==> src/rtl/la_cmd_pkg.sv <==
// Shared types and constants for the LogicAnalyzer2 host-command engine:
// the packetizer FSM state encoding and the kernel opcode map.
package la_cmd_pkg;

  typedef enum logic [1:0] {
    IDLE     = 2'd0,
    SEND     = 2'd1,
    WAIT_RSP = 2'd2,
    DONE     = 2'd3
  } state_t;

  localparam logic [7:0] OP_START          = 8'h01;
  localparam logic [7:0] OP_ABORT          = 8'h02;
  localparam logic [7:0] OP_WR_TRIG_CFG    = 8'h03;
  localparam logic [7:0] OP_WR_BUFF_CFG    = 8'h04;
  localparam logic [7:0] OP_RD_TRACE_DATA  = 8'h05;
  localparam logic [7:0] OP_RD_TRACE_SIZE  = 8'h06;
  localparam logic [7:0] OP_RD_TRIG_SAMPLE = 8'h07;
  localparam logic [7:0] OP_RESET_LOGCAP   = 8'h09;
  localparam logic [7:0] OP_RD_BUFF_CFG    = 8'h0A;
  localparam logic [7:0] OP_RD_TRIG_CFG    = 8'h0B;

endpackage

==> src/rtl/uart_fifo_strobe.sv <==
// One-shot strobe for the uart_tx6/uart_rx6 buffer handshakes. A request
// produces a single-cycle registered pulse; the cycle after a pulse is always
// a gap so the FIFO's full/present flag can settle before the next access.
module uart_fifo_strobe
  import la_cmd_pkg::*;
(
  input  logic clk,
  input  logic reset,
  input  logic req,
  output logic fire,
  output logic pulse
);

  logic pulse_reg;

  // A request is honoured only when no pulse is currently on the wire.
  assign fire  = req && !pulse_reg;
  assign pulse = pulse_reg;

  // Register the strobe so the FIFO sees a clean one-cycle pulse.
  always_ff @(posedge clk or posedge reset) begin
    if (reset) pulse_reg <= 1'b0;
    else       pulse_reg <= fire;
  end

endmodule

==> src/rtl/uart_cmd_packetizer.sv <==
// Host-command engine: serialises opcode + payload into the UART tx buffer
// under backpressure, then gathers a response of programmable length from
// the rx buffer with an inter-byte timeout. Stray rx bytes in IDLE are
// drained and discarded.
module uart_cmd_packetizer
  import la_cmd_pkg::*;
#(
  parameter  int PAYLOAD_BYTES  = 8,
  parameter  int RSP_MAX_BYTES  = 8,
  parameter  int TIMEOUT_CYCLES = 100000,
  localparam int LW = $clog2(((PAYLOAD_BYTES > RSP_MAX_BYTES) ? PAYLOAD_BYTES : RSP_MAX_BYTES) + 1)
) (
  input  logic                       clk,
  input  logic                       reset,
  input  logic                       cmd_valid,
  output logic                       cmd_ready,
  input  logic [7:0]                 cmd_opcode,
  input  logic [PAYLOAD_BYTES*8-1:0] cmd_payload,
  input  logic [LW-1:0]              cmd_len,
  input  logic [LW-1:0]              rsp_len,
  output logic [7:0]                 tx_data,
  output logic                       tx_write,
  input  logic                       tx_full,
  input  logic [7:0]                 rx_data,
  input  logic                       rx_present,
  output logic                       rx_read,
  output logic                       rsp_valid,
  output logic                       rsp_timeout,
  output logic [LW-1:0]              rsp_count,
  output logic [RSP_MAX_BYTES*8-1:0] rsp_data,
  output logic                       stray_drop
);

  // The byte index spans opcode plus payload, so it needs one bit more than LW.
  localparam int              IW      = LW + 1;
  localparam int              NB      = 2 ** IW;
  localparam int              TW      = $clog2(TIMEOUT_CYCLES);
  localparam logic [LW-1:0]   PAY_MAX = LW'(PAYLOAD_BYTES);
  localparam logic [LW-1:0]   RSP_MAX = LW'(RSP_MAX_BYTES);
  localparam logic [TW-1:0]   TO_LAST = TW'(TIMEOUT_CYCLES - 1);

  state_t                     state_reg, state_next;
  logic [7:0]                 opcode_reg;
  logic [PAYLOAD_BYTES*8-1:0] payload_reg;
  logic [LW-1:0]              cmd_len_reg, rsp_len_reg, rsp_count_reg;
  logic [IW-1:0]              idx_reg;
  logic [TW-1:0]              to_cnt_reg;
  logic                       timeout_flag_reg;
  logic [7:0]                 tx_data_reg;
  logic [7:0]                 rsp_bytes_reg [RSP_MAX_BYTES];
  logic [7:0]                 cmd_bytes [NB];

  logic tx_req, tx_fire, tx_pulse;
  logic rx_req, rx_fire, rx_pulse;
  logic accept, all_issued, capture, timeout_hit;

  // Flatten the latched command into a byte table: opcode first, then
  // payload bytes; slots past the payload read as zero.
  generate
    for (genvar gi = 0; gi < NB; gi++) begin : g_cmd_bytes
      if (gi == 0) begin : g_op
        assign cmd_bytes[gi] = opcode_reg;
      end else if (gi <= PAYLOAD_BYTES) begin : g_pl
        assign cmd_bytes[gi] = payload_reg[8*(gi-1) +: 8];
      end else begin : g_pad
        assign cmd_bytes[gi] = 8'h00;
      end
    end
    for (genvar gi = 0; gi < RSP_MAX_BYTES; gi++) begin : g_rsp_pack
      assign rsp_data[8*gi +: 8] = rsp_bytes_reg[gi];
    end
  endgenerate

  assign accept     = (state_reg == IDLE) && cmd_valid;
  assign all_issued = (idx_reg == ({1'b0, cmd_len_reg} + IW'(1)));
  assign capture    = (state_reg == WAIT_RSP) && rx_pulse;
  // Expiry yields to a read being launched or completed this cycle.
  assign timeout_hit = (state_reg == WAIT_RSP) && !rx_pulse && !rx_fire &&
                       (rsp_count_reg != rsp_len_reg) && (to_cnt_reg == TO_LAST);

  uart_fifo_strobe u_tx_strobe (
    .clk   (clk),
    .reset (reset),
    .req   (tx_req),
    .fire  (tx_fire),
    .pulse (tx_pulse)
  );

  uart_fifo_strobe u_rx_strobe (
    .clk   (clk),
    .reset (reset),
    .req   (rx_req),
    .fire  (rx_fire),
    .pulse (rx_pulse)
  );

  assign tx_write  = tx_pulse;
  assign tx_data   = tx_data_reg;
  assign rx_read   = rx_pulse;
  assign rsp_count = rsp_count_reg;

  // State register.
  always_ff @(posedge clk or posedge reset) begin
    if (reset) state_reg <= IDLE;
    else       state_reg <= state_next;
  end

  // Next-state: leave SEND only once the last byte's write pulse is out.
  always_comb begin
    state_next = state_reg;
    case (state_reg)
      IDLE:     if (cmd_valid) state_next = SEND;
      SEND:     if (tx_pulse && all_issued)
                  state_next = (rsp_len_reg == '0) ? DONE : WAIT_RSP;
      WAIT_RSP: if (!rx_pulse && (rsp_count_reg == rsp_len_reg)) state_next = DONE;
                else if (timeout_hit)                            state_next = DONE;
      DONE:     state_next = IDLE;
      default:  state_next = IDLE;
    endcase
  end

  // Outputs and strobe requests per state; IDLE holds off draining on the
  // accept cycle so no read can spill into SEND.
  always_comb begin
    cmd_ready   = 1'b0;
    rsp_valid   = 1'b0;
    rsp_timeout = 1'b0;
    stray_drop  = 1'b0;
    tx_req      = 1'b0;
    rx_req      = 1'b0;
    case (state_reg)
      IDLE: begin
        cmd_ready  = 1'b1;
        rx_req     = rx_present && !cmd_valid;
        stray_drop = rx_pulse;
      end
      SEND:     tx_req = !tx_full && !all_issued;
      WAIT_RSP: rx_req = rx_present && (rsp_count_reg != rsp_len_reg);
      DONE: begin
        rsp_valid   = 1'b1;
        rsp_timeout = timeout_flag_reg;
      end
      default: ;
    endcase
  end

  // Command latch, tx byte sequencing, response count and timeout counter.
  always_ff @(posedge clk or posedge reset) begin
    if (reset) begin
      opcode_reg       <= '0;
      payload_reg      <= '0;
      cmd_len_reg      <= '0;
      rsp_len_reg      <= '0;
      idx_reg          <= '0;
      rsp_count_reg    <= '0;
      timeout_flag_reg <= 1'b0;
      tx_data_reg      <= '0;
      to_cnt_reg       <= '0;
    end else begin
      if (accept) begin
        opcode_reg       <= cmd_opcode;
        payload_reg      <= cmd_payload;
        cmd_len_reg      <= (cmd_len > PAY_MAX) ? PAY_MAX : cmd_len;
        rsp_len_reg      <= (rsp_len > RSP_MAX) ? RSP_MAX : rsp_len;
        idx_reg          <= '0;
        rsp_count_reg    <= '0;
        timeout_flag_reg <= 1'b0;
      end
      if (tx_fire) begin
        tx_data_reg <= cmd_bytes[idx_reg];
        idx_reg     <= idx_reg + IW'(1);
      end
      if (capture)     rsp_count_reg    <= rsp_count_reg + LW'(1);
      if (timeout_hit) timeout_flag_reg <= 1'b1;
      if ((state_reg != WAIT_RSP) || rx_pulse) to_cnt_reg <= '0;
      else                                     to_cnt_reg <= to_cnt_reg + TW'(1);
    end
  end

  // Response byte store: cleared on accept, written at the current count.
  always_ff @(posedge clk or posedge reset) begin
    if (reset) begin
      for (int i = 0; i < RSP_MAX_BYTES; i++) rsp_bytes_reg[i] <= '0;
    end else begin
      for (int i = 0; i < RSP_MAX_BYTES; i++) begin
        if (accept)                                        rsp_bytes_reg[i] <= '0;
        else if (capture && (rsp_count_reg == LW'(i)))     rsp_bytes_reg[i] <= rx_data;
      end
    end
  end

endmodule

==> config.mk <==
export PLATFORM = ihp-sg13g2
export DESIGN_NAME = uart_cmd_packetizer
export DESIGN_NICKNAME = d
export VERILOG_FILES = /design/src/rtl/la_cmd_pkg.sv /design/src/rtl/uart_fifo_strobe.sv /design/src/rtl/uart_cmd_packetizer.sv
export SDC_FILE = /design/constraint.sdc
export NUM_CORES = 1
export LEC_CHECK = 0
export BUFFER_PORTS_ARGS = -buffer_cell sg13g2_buf_4
export CAP_MARGIN = 20
export CORE_MARGIN = 24
export CORE_UTILIZATION = 56
export DETAILED_ROUTE_END_ITERATION = 10
export GPL_TIMING_DRIVEN = 0
export HOLD_SLACK_MARGIN = 0.12
export PLACE_DENSITY = 0.82
export SYNTH_ARGS = -nofsm -noshare
export SYNTH_HDL_FRONTEND = slang
export SYNTH_HIERARCHICAL = 1
export SYNTH_SLANG_ARGS = --single-unit
==> constraint.sdc <==
create_clock -name clk -period 5.3 [get_ports clk]
set_clock_uncertainty 0.15 [all_clocks]
set_input_delay 0.795 -clock clk [delete_from_list [all_inputs] [get_ports clk]]
set_output_delay 0.795 -clock clk [all_outputs]
set_load 0.03 [all_outputs]
Yosys cells after proc, flatten, opt, wreduce, memory -nomap -nowiden
Index checks and enable logic that the tools add are counted.
- $add $sub $neg: 4
- order comparisons: 3
- equal/unequal tests: 18
- muxes and demuxes: 40
- bitwise logic cells: 1
- reduce and logical (&&, ||, !) cells: 43
- operator list (kind ; count):
    $mux 8 ; 18
    $bmux 8 s5 ; 1
    $reduce_bool 2->1 ; 11
    $logic_and 1x1->1 ; 21
    $add 17x1->17 const B ; 1
    $eq 17x17->1 const B ; 1
    $mux 17 ; 1
    $eq 4x3->1 const B ; 4
    $mux 4 ; 4
    $mux 5 ; 2
    $eq 4x2->1 const B ; 2
    $gt 4x4->1 const B ; 2
    $logic_not 4->1 ; 2
    $mux 1 ; 8
    $mux 2 ; 4
    $pmux 2 s4 ; 1
    $ge 6x6->1 const B ; 1
    $logic_not 1->1 ; 6
    $ne 2x2->1 const B ; 3
    $not 5->6 ; 1
    $add 4x1->5 const B ; 1
    $add 5x1->5 const B ; 1
    $eq 5x5->1 ; 1
    $add 4x1->4 const B ; 1
    10 further kinds ; 11
- register bits: 183
- input port bits: 93
- output and inout port bits: 82
- logic and storage cells: 129

Depth between registers and ports, before layout
Gate-level depths: netlist (run 1).
- depth after elaboration: 11
- gate-level depth with buffers: 10
- gate-level depth less buffers: 8

By module
The synthesis (run 1) kept the hierarchy.
- modules (own cells, without submodules) (module ; times used ; cells each ; area each (sq um) ; sequential area each (sq um)):
    uart_cmd_packetizer ; 1 ; 745 ; 15474.7 ; 8867.0
    uart_fifo_strobe ; 2 ; 3 ; 67.1 ; 49.0

Worst setup path before layout (run 1)
No wires, ideal clock.
- kind: input to register
- start: input port tx_full
- end: register idx_reg[0]
- setup time: 128 ps
- arrival time: 1471 ps
- data required time: 5022 ps
- setup slack: 3551 ps
- stages on the path: 7
- buffers on the path: 2
- path through: or2_1 -> a21oi_1 -> nor2b_2 -> buf_1 -> buf_1 -> nand2b_1 -> o21ai_1
- word-level cells in the longest chain between the ends: 5
- elaborated cells between the ends (all ways): 6
- classes of those cells: 2 x mux; 4 x reduce/logical
- RTL lines (item ; RTL line ; source):
    start: declaration ; uart_cmd_packetizer.sv:23 ; input logic tx_full,
    $logic_not 1->1 * ; uart_cmd_packetizer.sv:137 ; SEND: tx_req = !tx_full && !all_issued;
    $logic_and 1x1->1 * ; uart_cmd_packetizer.sv:137 ;
    $mux 1 * ; uart_cmd_packetizer.sv:131 ; case (state_reg)
    named net tx_req ; uart_cmd_packetizer.sv:53 ; logic tx_req, tx_fire, tx_pulse;
    $logic_and 1x1->1 * ; uart_fifo_strobe.sv:17 ; assign fire = req && !pulse_reg;
    named net tx_fire ; uart_cmd_packetizer.sv:53 ;
    $mux 5 or $reduce_bool 2->1 (tied branches) ; - ;
    end signal: assignment ; uart_cmd_packetizer.sv:171 ; idx_reg <= idx_reg + IW'(1);
    end: declaration ; uart_cmd_packetizer.sv:46 ; logic [IW-1:0] idx_reg;
Mark *: on every way through the listed nets, which the timed path passes. The rest lies on a longest branch.
A chain may end at the register's enable or synchronous reset.

Final worst setup path (run 1)
- start: register idx_reg[2]
- end: register idx_reg[4]
- word-level cells in the longest chain between the ends: 6
- elaborated cells between the ends (all ways): 8
- classes of those cells: 1 x add/sub; 1 x eq/ne; 2 x mux; 4 x reduce/logical
- RTL lines (item ; RTL line ; source):
    $eq 5x5->1 * ; uart_cmd_packetizer.sv:75 ; assign all_issued = (idx_reg == ({1'b0, cmd_len_reg} + IW'(1)));
    $logic_not 1->1 * ; uart_cmd_packetizer.sv:137 ;
    $logic_and 1x1->1 * ; uart_cmd_packetizer.sv:137 ;
    $mux 1 * ; uart_cmd_packetizer.sv:131 ;
    named net tx_req ; uart_cmd_packetizer.sv:53 ;
    $logic_and 1x1->1 * ; uart_fifo_strobe.sv:17 ;
    named net tx_fire ; uart_cmd_packetizer.sv:53 ;
    $mux 5 or $reduce_bool 2->1 (tied branches) ; - ;
Marks and branches as above.

==> results of run 1 <==
synthesized netlist by cell type, drive strengths merged:
| master | n |
|---|---|
| nand3b | 4 |
| and3 | 2 |
| and2 | 13 |
| nor2b | 7 |
| o21ai | 26 |
| nand4 | 1 |
| nor3 | 4 |
| nand2b | 22 |
| and4 | 2 |
| or2 | 7 |
| nand3 | 6 |
| buf | 55 |
| dfrbpq | 183 |
| mux2 | 84 |
| a21oi | 67 |
| nor2 | 29 |
| inv | 10 |
| xor2 | 13 |
| a22oi | 8 |
| or4 | 4 |
| a21o | 3 |
| nand2 | 162 |
| nor4 | 6 |
| a221oi | 1 |
| mux4 | 16 |
| xnor2 | 16 |
area by class of cell:
cell class / count / area (um2)
sequential: 183 / 8960
fill: 1095 / 7070
multi-input combinational: 503 / 5800
timing repair buffer: 226 / 2840
clock buffer: 49 / 1500
buffer: 55 / 786
inverter: 10 / 54.4
clock inverter: 9 / 49.0
kinds of logic (layout without fill, tap and decap cells):
| family | Yosys count | after routing | synth area share, % |
|---|---|---|---|
| AND/OR/NAND/NOR | 269 | 269 | 14.5 |
| flip-flops | 183 | 183 | 57.4 |
| AO/OA/AOI/OAI | 105 | 105 | 6.30 |
| multiplexers | 100 | 100 | 13.7 |
| buffers and inverters | 65 | 349 | 5.38 |
| XOR/XNOR | 29 | 29 | 2.70 |
final timing paths:
check,startpoint,to,slack [ps]
max,idx_reg[2],idx_reg[4],3020
min,tx_data[2],tx_data[2],150
max reg2reg,idx_reg[2],idx_reg[4],3020
min reg2reg,tx_data[2],tx_data[2],150
max in group asynchronous,reset,rsp_data[24],3370
min in group asynchronous,reset,u_tx_strobe/pulse,480
report_power, final:
part,switching (mW),internal (mW),total [mW]
logic,0.470,0.600,1.07
clock network,0.439,0.900,1.34
registers,0.139,2.39,2.52
total,1.05,3.89,4.93
metrics by stage:
step	cells	cell area (um2)	setup slack (ps)	hold WS, ps
3_5_place_dp	977	18500	2870	140
4_1_cts	1035	20000	3060	150
3_3_place_gp	917	18000	-95.9	130
2_1_floorplan	751	15600	1070	128
5_1_grt	1035	20000	2870	160
6_report	1035	20000	3020	146
critical path, stage by stage (launching register included):
cell	delay (ps)
sg13g2_dfrbpq_1	170
sg13g2_buf_4	110
sg13g2_buf_4	120
sg13g2_buf_1	310
sg13g2_nand3b_1	160
sg13g2_o21ai_1	110
sg13g2_a21oi_1	100
sg13g2_nor2b_2	120
sg13g2_buf_1	140
sg13g2_buf_1	200
sg13g2_buf_1	140
sg13g2_buf_1	180
sg13g2_nand2_1	100
sg13g2_o21ai_1	50
routing by layer:
layer	track usage, %	vias to the layer above	part of all wire (%)
Metal5	0	-	0.10
Metal4	0.183	4	2.8
Metal3	16.0	122	44
Metal2	25.3	3064	53
Metal1	-	3285	-
==> results.txt, run 1 <==
* Status: finished with violations
* Violations in the final reports: max-fanout violations
- The setup path with the least slack is of type reg2reg.
- CP endpoint kind: register
- Pleak: 623 nW
- Combined area of all synthesized cells: 15600 um2
* Yosys warning total: 5
- By area the synthesized netlist is led by sg13g2_dfrbpq_1 57%, sg13g2_mux2_1 9.8%, sg13g2_nand2_1 7.3%.
- Cells after Synth: 751
- The library cells used most frequently in the layout, excluding fill and tap cells, are 183 x sg13g2_dfrbpq_1, 182 x sg13g2_buf_4, 157 x sg13g2_nand2_1, 84 x sg13g2_mux2_1, 74 x sg13g2_buf_1.
* Die outline width: 215 um
- Required time of the critical path: 5390 ps
- The synthesized netlist contains 35 unique library cells.
- The tightest min-delay check is of the reg2reg type.
* Initial cell density of the core: 57.7%
- Dividing the detail-routed wire length by the instance count gives 33.8 um.
* Sum of net half-perimeters after detailed placement: 27300 um
- Post-CTS resize count: 0
- WL final: 35000 um
* Antenna violations before repair: 0
* Length in cells of the worst reg-to-reg path: 13
- The synthesized design contains 183 register bits.
- Critical-path maximum fanout: 8
- At the end of the flow the core is filled with cells to 73.9%.
* Setup violations, final: 0
- The count of nets left with antenna violations once routing finished came out at 0.
- Number of buffers created by CTS: 49
- Global route overflow: 0
- The core region is 27100 um2.
- The first global-routing pass estimated 52000 um of wire.
- Floorplan row count: 43
- Routed vias: 6475
- Actual slew at the worst max-slew pin: 405 ps
* Length of the first detailed-routing pass in iterations: 4
- At the worst endpoint, the arrival time is 2370 ps.
* Setup Total Neg Slack: 0 ps
- Root cell of the clock tree: sg13g2_buf_8
- Per-instance average area after synthesis: 20.8 um2
- Power per cell area: 247 nW/um2
* Max-slew violation count: 0
- Die Area: 46200 um2
- Maximum root-to-sink buffer count: 3
- Dividing the detail-routed via count by the number of cells gives 6.26.
- Summed over all instances, the cell type with the most area after synthesis is sg13g2_dfrbpq_1.
- Along the worst hold path, the cell count comes to 2.
- The congestion estimate from routability-driven global placement came to 0.556.
- Hold repair after CTS inserted 0 buffers.
- The clock period could shrink to 2280 ps.
- Maximum VDD drop: 8.72 mV
- TritonCTS clock tree: done
- Of the synthesized area, sequential elements account for 57.4%.
- Counting every sink on the clock net gives 183.
- Antenna diode count: 0
* Tap cell count: 0
- The number of endpoints with negative hold slack in the final report is 0.
- The routed design uses 15500 um of Metal3 wire.
- For the worst-skew pair, the clock arrives at the later sink with an insertion delay of 370 ps.
- Max-cap violations in this run came to 0.
- Setup repair after global routing left no endpoint under its margin.
- Starting DRC count in detailed routing: 327
- Number of global-route vias before repair: 6910
- Of the post-synthesis cell area, the dominant cell type holds 57.4%.
- Total track usage: 10.1%
- In the routed design, unresolved DRC markers number 0.
- Clock-pin slew was measured on the worst setup and hold paths at 30 ps.
* Postcts setup bufs: 0
* CP Launch Type: register
* F_max: 438 MHz
- Entering global routing, the biggest net connects 17 pins.
- Synthesis produced a netlist with a net count of 844.
- IO Count: 175
- Headroom to the max-slew limit came out at 83.8%.
- Port buffering added 166 buffers.
* Most common cell after layout, fill and taps aside: sg13g2_dfrbpq_1
- Number of max-fanout violations in the final report: 1
* Metal4 WL: 982 um
- For this run, the post-layout net count is 1121.
- Total power draw: 4.93 mW
- The H-tree generated during clock tree synthesis spans 5 levels.
- Cells with a size suffix above 1 make up 26.7% of the layout.
* Area growth, synth to finish: 28.2%
- For this block, wires on Metal2 add up to 18400 um.
* Die Height: 215 um
- Period utilisation layout: 43.1%
Note: power is estimated with default switching activity, not from simulation.
==> run 2, diff against run 1 <==
--- a/config.mk
+++ b/config.mk
@@ -8,11 +8,11 @@
 export BUFFER_PORTS_ARGS = -buffer_cell sg13g2_buf_4
 export CAP_MARGIN = 20
 export CORE_MARGIN = 24
-export CORE_UTILIZATION = 56
+export CORE_UTILIZATION = 50
 export DETAILED_ROUTE_END_ITERATION = 10
 export GPL_TIMING_DRIVEN = 0
 export HOLD_SLACK_MARGIN = 0.12
-export PLACE_DENSITY = 0.82
+export PLACE_DENSITY = 0.78
 export SYNTH_ARGS = -nofsm -noshare
 export SYNTH_HDL_FRONTEND = slang
 export SYNTH_HIERARCHICAL = 1
==> constraint.sdc (replaced) <==
create_clock -name clk -period 2 [get_ports clk]
set_clock_uncertainty 0.15 [all_clocks]
set_input_delay 0.3 -clock clk [delete_from_list [all_inputs] [get_ports clk]]
set_output_delay 0.3 -clock clk [all_outputs]
set_load 0.03 [all_outputs]
==> results.txt, run 2 (synthesis gave the netlist of run 1 again) <==
- Status: finished with violations (unchanged).
- Violations in the final reports: max-fanout violations (unchanged)
- Flip-flop and latch area: 8960 um2 (unchanged)
- The number of standard cells in the layout, taps in and fillers out came to 1133 (was 1035).
* Length of the first detailed-routing pass in iterations: 5 (was 4)
- The TritonCTS buffer count was 49 (unchanged).
* Total track usage: 10.3% (was 10.1%)
- Power per cell area: 616 nW/um2 (was 247 nW/um2)
* Hold Crit Class: reg2reg (unchanged)
- The count of fill cells added during filler insertion was 1252 (was 1095).
- The TritonCTS clock tree is done (unchanged).
- Data arrival time of the critical path: 1940 ps (was 2370 ps)
- Maximum VDD drop: 10.6 mV (was 8.72 mV)
- The global placer's final weighted congestion is 0.561 (was 0.556).
- The number of port buffers is 166 (unchanged).
- Clock sink count: 183 (unchanged)
- The delay of the slowest critical-path stage is 240 ps (was 310 ps).
- CP max stage cell: sg13g2_a221oi_1 (was sg13g2_buf_1)
- The wire length per cell after detailed routing is 34.9 um (was 33.8 um).
- Setup Total Neg Slack: 0 ps (unchanged)
* Most used cell, CP: sg13g2_buf_2 (was sg13g2_buf_1)
- Die Height: 225 um (was 215 um)
- The detailed-route wire length was 39500 um (was 35000 um).
- Die Area: 50500 um2 (was 46200 um2)
- The via density per instance is 6.26 (about the same).
- Worst Hold Margin: 144 ps (was 146 ps)
* Starting DRC count in detailed routing: 437 (was 327)
- The final cycle utilization of the critical path was 92.8% (was 43.1%).
- Die outline width: 225 um (was 215 um)
- Commonest cells after routing, fill and taps aside: 183 x sg13g2_buf_4, 183 x sg13g2_dfrbpq_1, 157 x sg13g2_nand2_1, 100 x sg13g2_dlygate4sd3_1, 84 x sg13g2_mux2_1 (was 183 x sg13g2_dfrbpq_1, 182 x sg13g2_buf_4, 157 x sg13g2_nand2_1, 84 x sg13g2_mux2_1, 74 x sg13g2_buf_1)
* Initial cell density of the core: 50.8% (was 57.7%)
- IO Count: 175 (unchanged)
- The max-fanout violation count came to 1 (unchanged).
- Clock period minus worst slack: 1860 ps (was 2280 ps)
* Postcts setup bufs: 0 (unchanged)
* Pleak: 788 nW (was 623 nW)
- Routed vias: 7089 (was 6475)
- The layout-stage area growth over the synthesis result came to 38.9% (was 28.2%).
- Sum of net half-perimeters after detailed placement: 28400 um (was 27300 um)
* DRC violation count after routing: 0 (unchanged)
* Max-slew violation count: 0 (unchanged)
- DP Cell Count: 975 (was 977)
* Global-route wire length before repair: 58700 um (was 52000 um)
* Required time of the critical path: 2090 ps (was 5390 ps)
- The fraction of final layout cells with drive strength greater than 1 came to 25.2% (was 26.7%).
* Global route overflow: 0 (unchanged)
- The clock root buffer is sg13g2_buf_8 (unchanged).
* Actual slew at the worst max-slew pin: 447 ps (was 405 ps)
* Maximum number of pins on one net before global-route repair: 17 (unchanged)
* Number of global-route vias before repair: 7452 (was 6910)
- The final setup violation count came to 0 (unchanged).
- Antenna Violating Nets Remaining: 0 (unchanged)
- The number of antenna violations at the first check in global routing is 0 (unchanged).
- Number of max-capacitance violations reported: 0 (unchanged)
- Placeable core area: 30700 um2 (was 27100 um2)
* CP cell instances: and3_2, mux2_1, a221oi_1, a21oi_1, nor2b_2, buf_2, buf_4, buf_1, buf_2, o21ai_1 (was buf_4, buf_4, buf_1, nand3b_1, o21ai_1, a21oi_1, nor2b_2, buf_1, buf_1, buf_1, buf_1, nand2_1, o21ai_1)
- Tightest slew margin relative to the limit: 82.2% (was 83.8%)
- The type of the setup path with the least slack is reg2reg (unchanged).
- Number of H-tree levels: 5 (unchanged)
- RSZ-0062 raised after global routing: no (unchanged)
- The fmax is 539 MHz (was 438 MHz).
* Number of endpoints with negative hold slack in the final report: 0 (unchanged)
- The total area of multi-input combinational cells came to 5820 um2 (was 5800 um2).
* Clock insertion delay at the later pin of the skew report: 370 ps (about the same)
* Antenna diode count: 0 (unchanged)
* Tap cell count: 0 (unchanged)
- Clock transition at path regs: 30 ps (about the same)
- Post-layout nets: 1219 (was 1121)
- Maximum root-to-sink buffer count: 3 (unchanged)
- The kind of end point of the critical path was a register (unchanged).
* Critical-path maximum fanout: 8 (unchanged)
- Floorplan row count: 46 (was 43)
- CP Launch Type: register (unchanged)
## run 2: cell count changes in the layout (fill, tap and decap cells not counted)
cell	previous run	this run
sg13g2_dlygate4sd3_1	0	100
sg13g2_buf_1	74	65
sg13g2_buf_2	11	16
sg13g2_buf_4	182	183
sg13g2_buf_8	46	47
sg13g2_inv_1	19	18
sg13g2_inv_4	0	1
sg13g2_nor4_1	1	0
sg13g2_nor4_2	5	6
## run 2: per-layer routing
layer   wire (um)  up-vias  track usage, %
Metal3      16300      219            15.0
Metal1          -     3474               -
Metal2      21500     3394            27.0
Metal5          6        -               0
Metal4       1780        2           0.647
## run 2: path summary, 6_finish.rpt
kind / from / to / depth (start not counted) / slack [ps]
setup / recovery: cmd_len_reg[1] / idx_reg[0] / 10 / 140
hold / removal: tx_data[0] / tx_data[0] / 2 / 140
setup reg to reg: cmd_len_reg[1] / idx_reg[0] / 10 / 140
hold reg to reg: tx_data[0] / tx_data[0] / 2 / 140
max in group asynchronous: reset / opcode_reg[1] / 7 / 320
min in group asynchronous: reset / u_rx_strobe/pulse / 3 / 380
## run 2: timing repair
item,CTS,global route
setup endpoints to repair,13,24
hold buffers,100,0
hold endpoints to repair,138,0
resized for setup,6,5
## run 2: cell type report
| type | instances | share of cell area, % |
|---|---|---|
| buffer | 55 | 3.64 |
| multi-input combinational | 503 | 26.8 |
| clock buffer | 49 | 6.94 |
| sequential | 183 | 41.4 |
| timing repair buffer | 324 | 20.7 |
| inverter | 10 | 0.276 |
| clock inverter | 9 | 0.226 |
## run 2: where the power goes
group          internal (mW)  switching [mW]  total [mW]
Clock                   2.39            1.20        3.59
Sequential              6.32           0.393        6.72
Combinational           1.74            1.29        3.04
## run 2: through the flow
step                instance area, um2  setup WS, ps  utilization [%]  total power [mW]
floorplan                        15600           352                -              8.61
global placement                 18000          98.5             58.7              9.32
detailed placement               18400          -336             60.1              9.53
CTS                              21600          29.8             70.5              13.3
global route                     21700          12.2             70.6              13.8
finish                           21700           143             70.6              13.3
## run 2: critical path: cells and delay by family, from the launching register on
kind,cells,cell delay (ps)
buf+inv,4,440
flops,1,220
mux,1,160
compound gates,3,460
simple gates,2,300
==> run 3, diff against run 2 <==
--- a/config.mk
+++ b/config.mk
@@ -8,11 +8,12 @@
 export BUFFER_PORTS_ARGS = -buffer_cell sg13g2_buf_4
 export CAP_MARGIN = 20
 export CORE_MARGIN = 24
-export CORE_UTILIZATION = 50
+export CORE_UTILIZATION = 57
+export CTS_BUF_LIST = sg13g2_buf_4
 export DETAILED_ROUTE_END_ITERATION = 10
 export GPL_TIMING_DRIVEN = 0
 export HOLD_SLACK_MARGIN = 0.12
-export PLACE_DENSITY = 0.78
+export PLACE_DENSITY = 0.84
 export SYNTH_ARGS = -nofsm -noshare
 export SYNTH_HDL_FRONTEND = slang
 export SYNTH_HIERARCHICAL = 1
==> constraint.sdc (replaced) <==
create_clock -name clk -period 1.9 [get_ports clk]
set_clock_uncertainty 0.15 [all_clocks]
set_input_delay 0.285 -clock clk [delete_from_list [all_inputs] [get_ports clk]]
set_output_delay 0.285 -clock clk [all_outputs]
set_load 0.03 [all_outputs]
==> results.txt, run 3 (synthesis gave the netlist of run 1 again) <==
- Status: finished with violations (unchanged).
- Violations in the final reports: max-fanout violations (unchanged).
* Power per cell area: 595 nW/um2 (was 616 nW/um2)
- Mean routed wirelength per cell: 36.4 um (was 34.9 um)
- The final critical-path setup slack came to 97.2 ps (was 143 ps).
- Maximum VDD drop: 20.5 mV (was 10.6 mV)
- Routed vias: 7324 (was 7089)
- Clock period minus worst slack: 1800 ps (was 1860 ps)
* Maximum number of pins on one net before global-route repair: 17 (unchanged)
* Number of endpoints with negative hold slack in the final report: 0 (unchanged)
- The latest clock arrival within the worst-skew pair came to 420 ps (was 370 ps).
- The clock root buffer was sg13g2_buf_4 (was sg13g2_buf_8).
* Final RePlAce weighted congestion: 0.559 (was 0.561)
- Floorplan row count: 43 (was 46)
- Fraction of final layout cells with drive strength greater than 1: 25.1% (was 25.2%)
- WL final: 41400 um (was 39500 um)
- Critical Setup Path Class: reg2reg (unchanged)
- Number of max-capacitance violations reported: 0 (unchanged)
- The number of tapcells was 0 (unchanged).
* Setup Total Neg Slack: 0 ps (unchanged)
* Post-layout nets: 1223 (was 1219)
- Data arrival time of the critical path: 1930 ps (was 1940 ps)
* Worst setup path startpoint: state_reg[0] (was cmd_len_reg[1])
- Length in cells of the worst reg-to-reg path: 9 (was 10)
- The sum of internal, switching and leakage power came to 12.5 mW (was 13.3 mW).
- The cell area after placement was 18400 um2 (unchanged).
* Worst reg2reg path startpoint: state_reg[0] (was cmd_len_reg[1])
- The via density per instance is 6.44 (was 6.26).
- Clock sink count: 183 (unchanged)
* F_max: 555 MHz (was 539 MHz)
* Placeable core area: 26800 um2 (was 30700 um2)
* Tightest slew margin relative to the limit: 82.7% (was 82.2%)
- Die Area: 45600 um2 (was 50500 um2)
- Number of H-tree levels: 5 (unchanged)
* Number of buffers created by CTS: 49 (unchanged)
* IO Count: 175 (unchanged)
- Starting DRC count in detailed routing: 522 (was 437)
- The max-fanout violation count came to 1 (unchanged).
- The aggregate global-route resource usage is 12.1% (was 10.3%).
- TritonCTS clock tree: done (unchanged)
* Max-slew violation count: 0 (unchanged)
* Final non-filler cell total: 1137 (was 1133)
- Post-route standard cell area excluding fillers: 20900 um2 (was 21700 um2)
- Number of global-route vias before repair: 7413 (was 7452)
- Antenna violations before repair: 0 (unchanged)
- The final setup violation count came to 0 (unchanged).
* Fill cell count: 955 (was 1252)
- CP Launch Type: register (unchanged)
- The clock-pin transition on the worst setup and hold timing paths is 40 ps (was 30 ps).
- The post-DP HPWL came to 27600 um (was 28400 um).
- The kind of end point of the critical path is a register (unchanged).
- Worst setup slack for register-to-register paths: 100 ps (was 140 ps)
* Required time of the critical path: 2030 ps (was 2090 ps)
* Antenna diode count: 0 (unchanged)
* Pleak: 577 nW (was 788 nW)
- The largest driver fanout on the critical path was 8 (unchanged).
- The number of design rule violations left after detail routing was 0 (unchanged).
* Die Height: 213 um (was 225 um)
* Global-route wire length before repair: 60600 um (was 58700 um)
- The horizontal die dimension was 213 um (was 225 um).
- The starting utilization of the core area was 58.2% (was 50.8%).
- Antenna Violating Nets Remaining: 0 (unchanged)
- Commonest cells after routing, fill and taps aside: 232 x sg13g2_buf_4, 183 x sg13g2_dfrbpq_1, 157 x sg13g2_nand2_1, 101 x sg13g2_dlygate4sd3_1, 84 x sg13g2_mux2_1 (was 183 x sg13g2_buf_4, 183 x sg13g2_dfrbpq_1, 157 x sg13g2_nand2_1, 100 x sg13g2_dlygate4sd3_1, 84 x sg13g2_mux2_1)
* Count of input and output buffers: 166 (unchanged)
- Global route overflow: 0 (unchanged)
* Length of the first detailed-routing pass in iterations: 4 (was 5)
* Setup WS pre-CTS: -317 ps (was -336 ps)
- The placed cell count is 975 (unchanged).
- The class of the tightest hold or removal check is in2reg (was reg2reg).
- The layout-stage area growth over the synthesis result came to 34.1% (was 38.9%).
- Period utilisation layout: 94.9% (was 92.8%)
* Maximum root-to-sink buffer count: 3 (unchanged)
- Worst reg2reg endpoint: payload_reg[58] (was idx_reg[0])
- Leaving out fill and tap cells, the most frequent cell in the layout is sg13g2_buf_4.
* End point of the critical path: payload_reg[58] (was idx_reg[0])
- Actual slew at the worst max-slew pin: 433 ps (was 447 ps)
run 3: worst min-delay path by stage:
stage | from | end | slack (ps) | depth (start not counted)
6_report | cmd_valid | rsp_count[3] | 140 | 5
5_1_grt | cmd_valid | payload_reg[6] | 130 | 4
4_1_cts | cmd_valid | idx_reg[4] | 130 | 5
3_5_place_dp | tx_data[2] | tx_data[2] | 140 | 2
3_3_place_gp | tx_data[1] | tx_data[1] | 130 | 2
2_1_floorplan | rsp_len_reg[2] | rsp_len_reg[2] | 130 | 2
run 3: area by class of cell:
type / count / area, um2 / share of cell area (%)
clock buffer: 49 / 711 / 3.40
inverter: 10 / 59.9 / 0.286
sequential: 183 / 8960 / 42.8
multi-input combinational: 503 / 5820 / 27.8
timing repair buffer: 329 / 4560 / 21.8
clock inverter: 9 / 49.0 / 0.234
buffer: 54 / 778 / 3.72
run 3: through the flow:
stage | utilization, % | hold slack [ps]
final | 78.0 | 139
after global routing | 78.0 | 129
after CTS | 77.8 | 126
after detailed placement | 68.7 | 138
after global placement | 67.2 | 132
after floorplan | - | 128
run 3: routing by layer:
metal	up-vias	global-route usage, %	wire length (um)
Metal1	3471	-	-
Metal2	3583	33.0	22900
Metal4	4	0.430	1910
Metal5	-	0	12
Metal3	266	16.8	16600
run 3: power by group:
group          switching (mW)  total [mW]  internal, mW
Sequential              0.482        7.11          6.63
Combinational            1.50        3.37          1.87
Clock                    1.02        1.98         0.960
Total                    3.00        12.5          9.46
run 3: worst max-delay path, cell delays in order, from the launching register on:
cell             delay [ps]
sg13g2_dfrbpq_1         180
sg13g2_buf_4             90
sg13g2_nor2_1           160
sg13g2_and2_1           180
sg13g2_buf_8            100
sg13g2_buf_16            70
sg13g2_buf_2            190
sg13g2_buf_8            130
sg13g2_buf_1            210
sg13g2_mux2_1           230
run 3: repair_timing:
action | CTS | global route
setup buffers | 0 | 4
gates resized for setup | 8 | 5
hold buffers | 101 | 0
setup endpoints to repair | 51 | 33
hold endpoints to repair | 148 | 0
pin swaps | 0 | 2
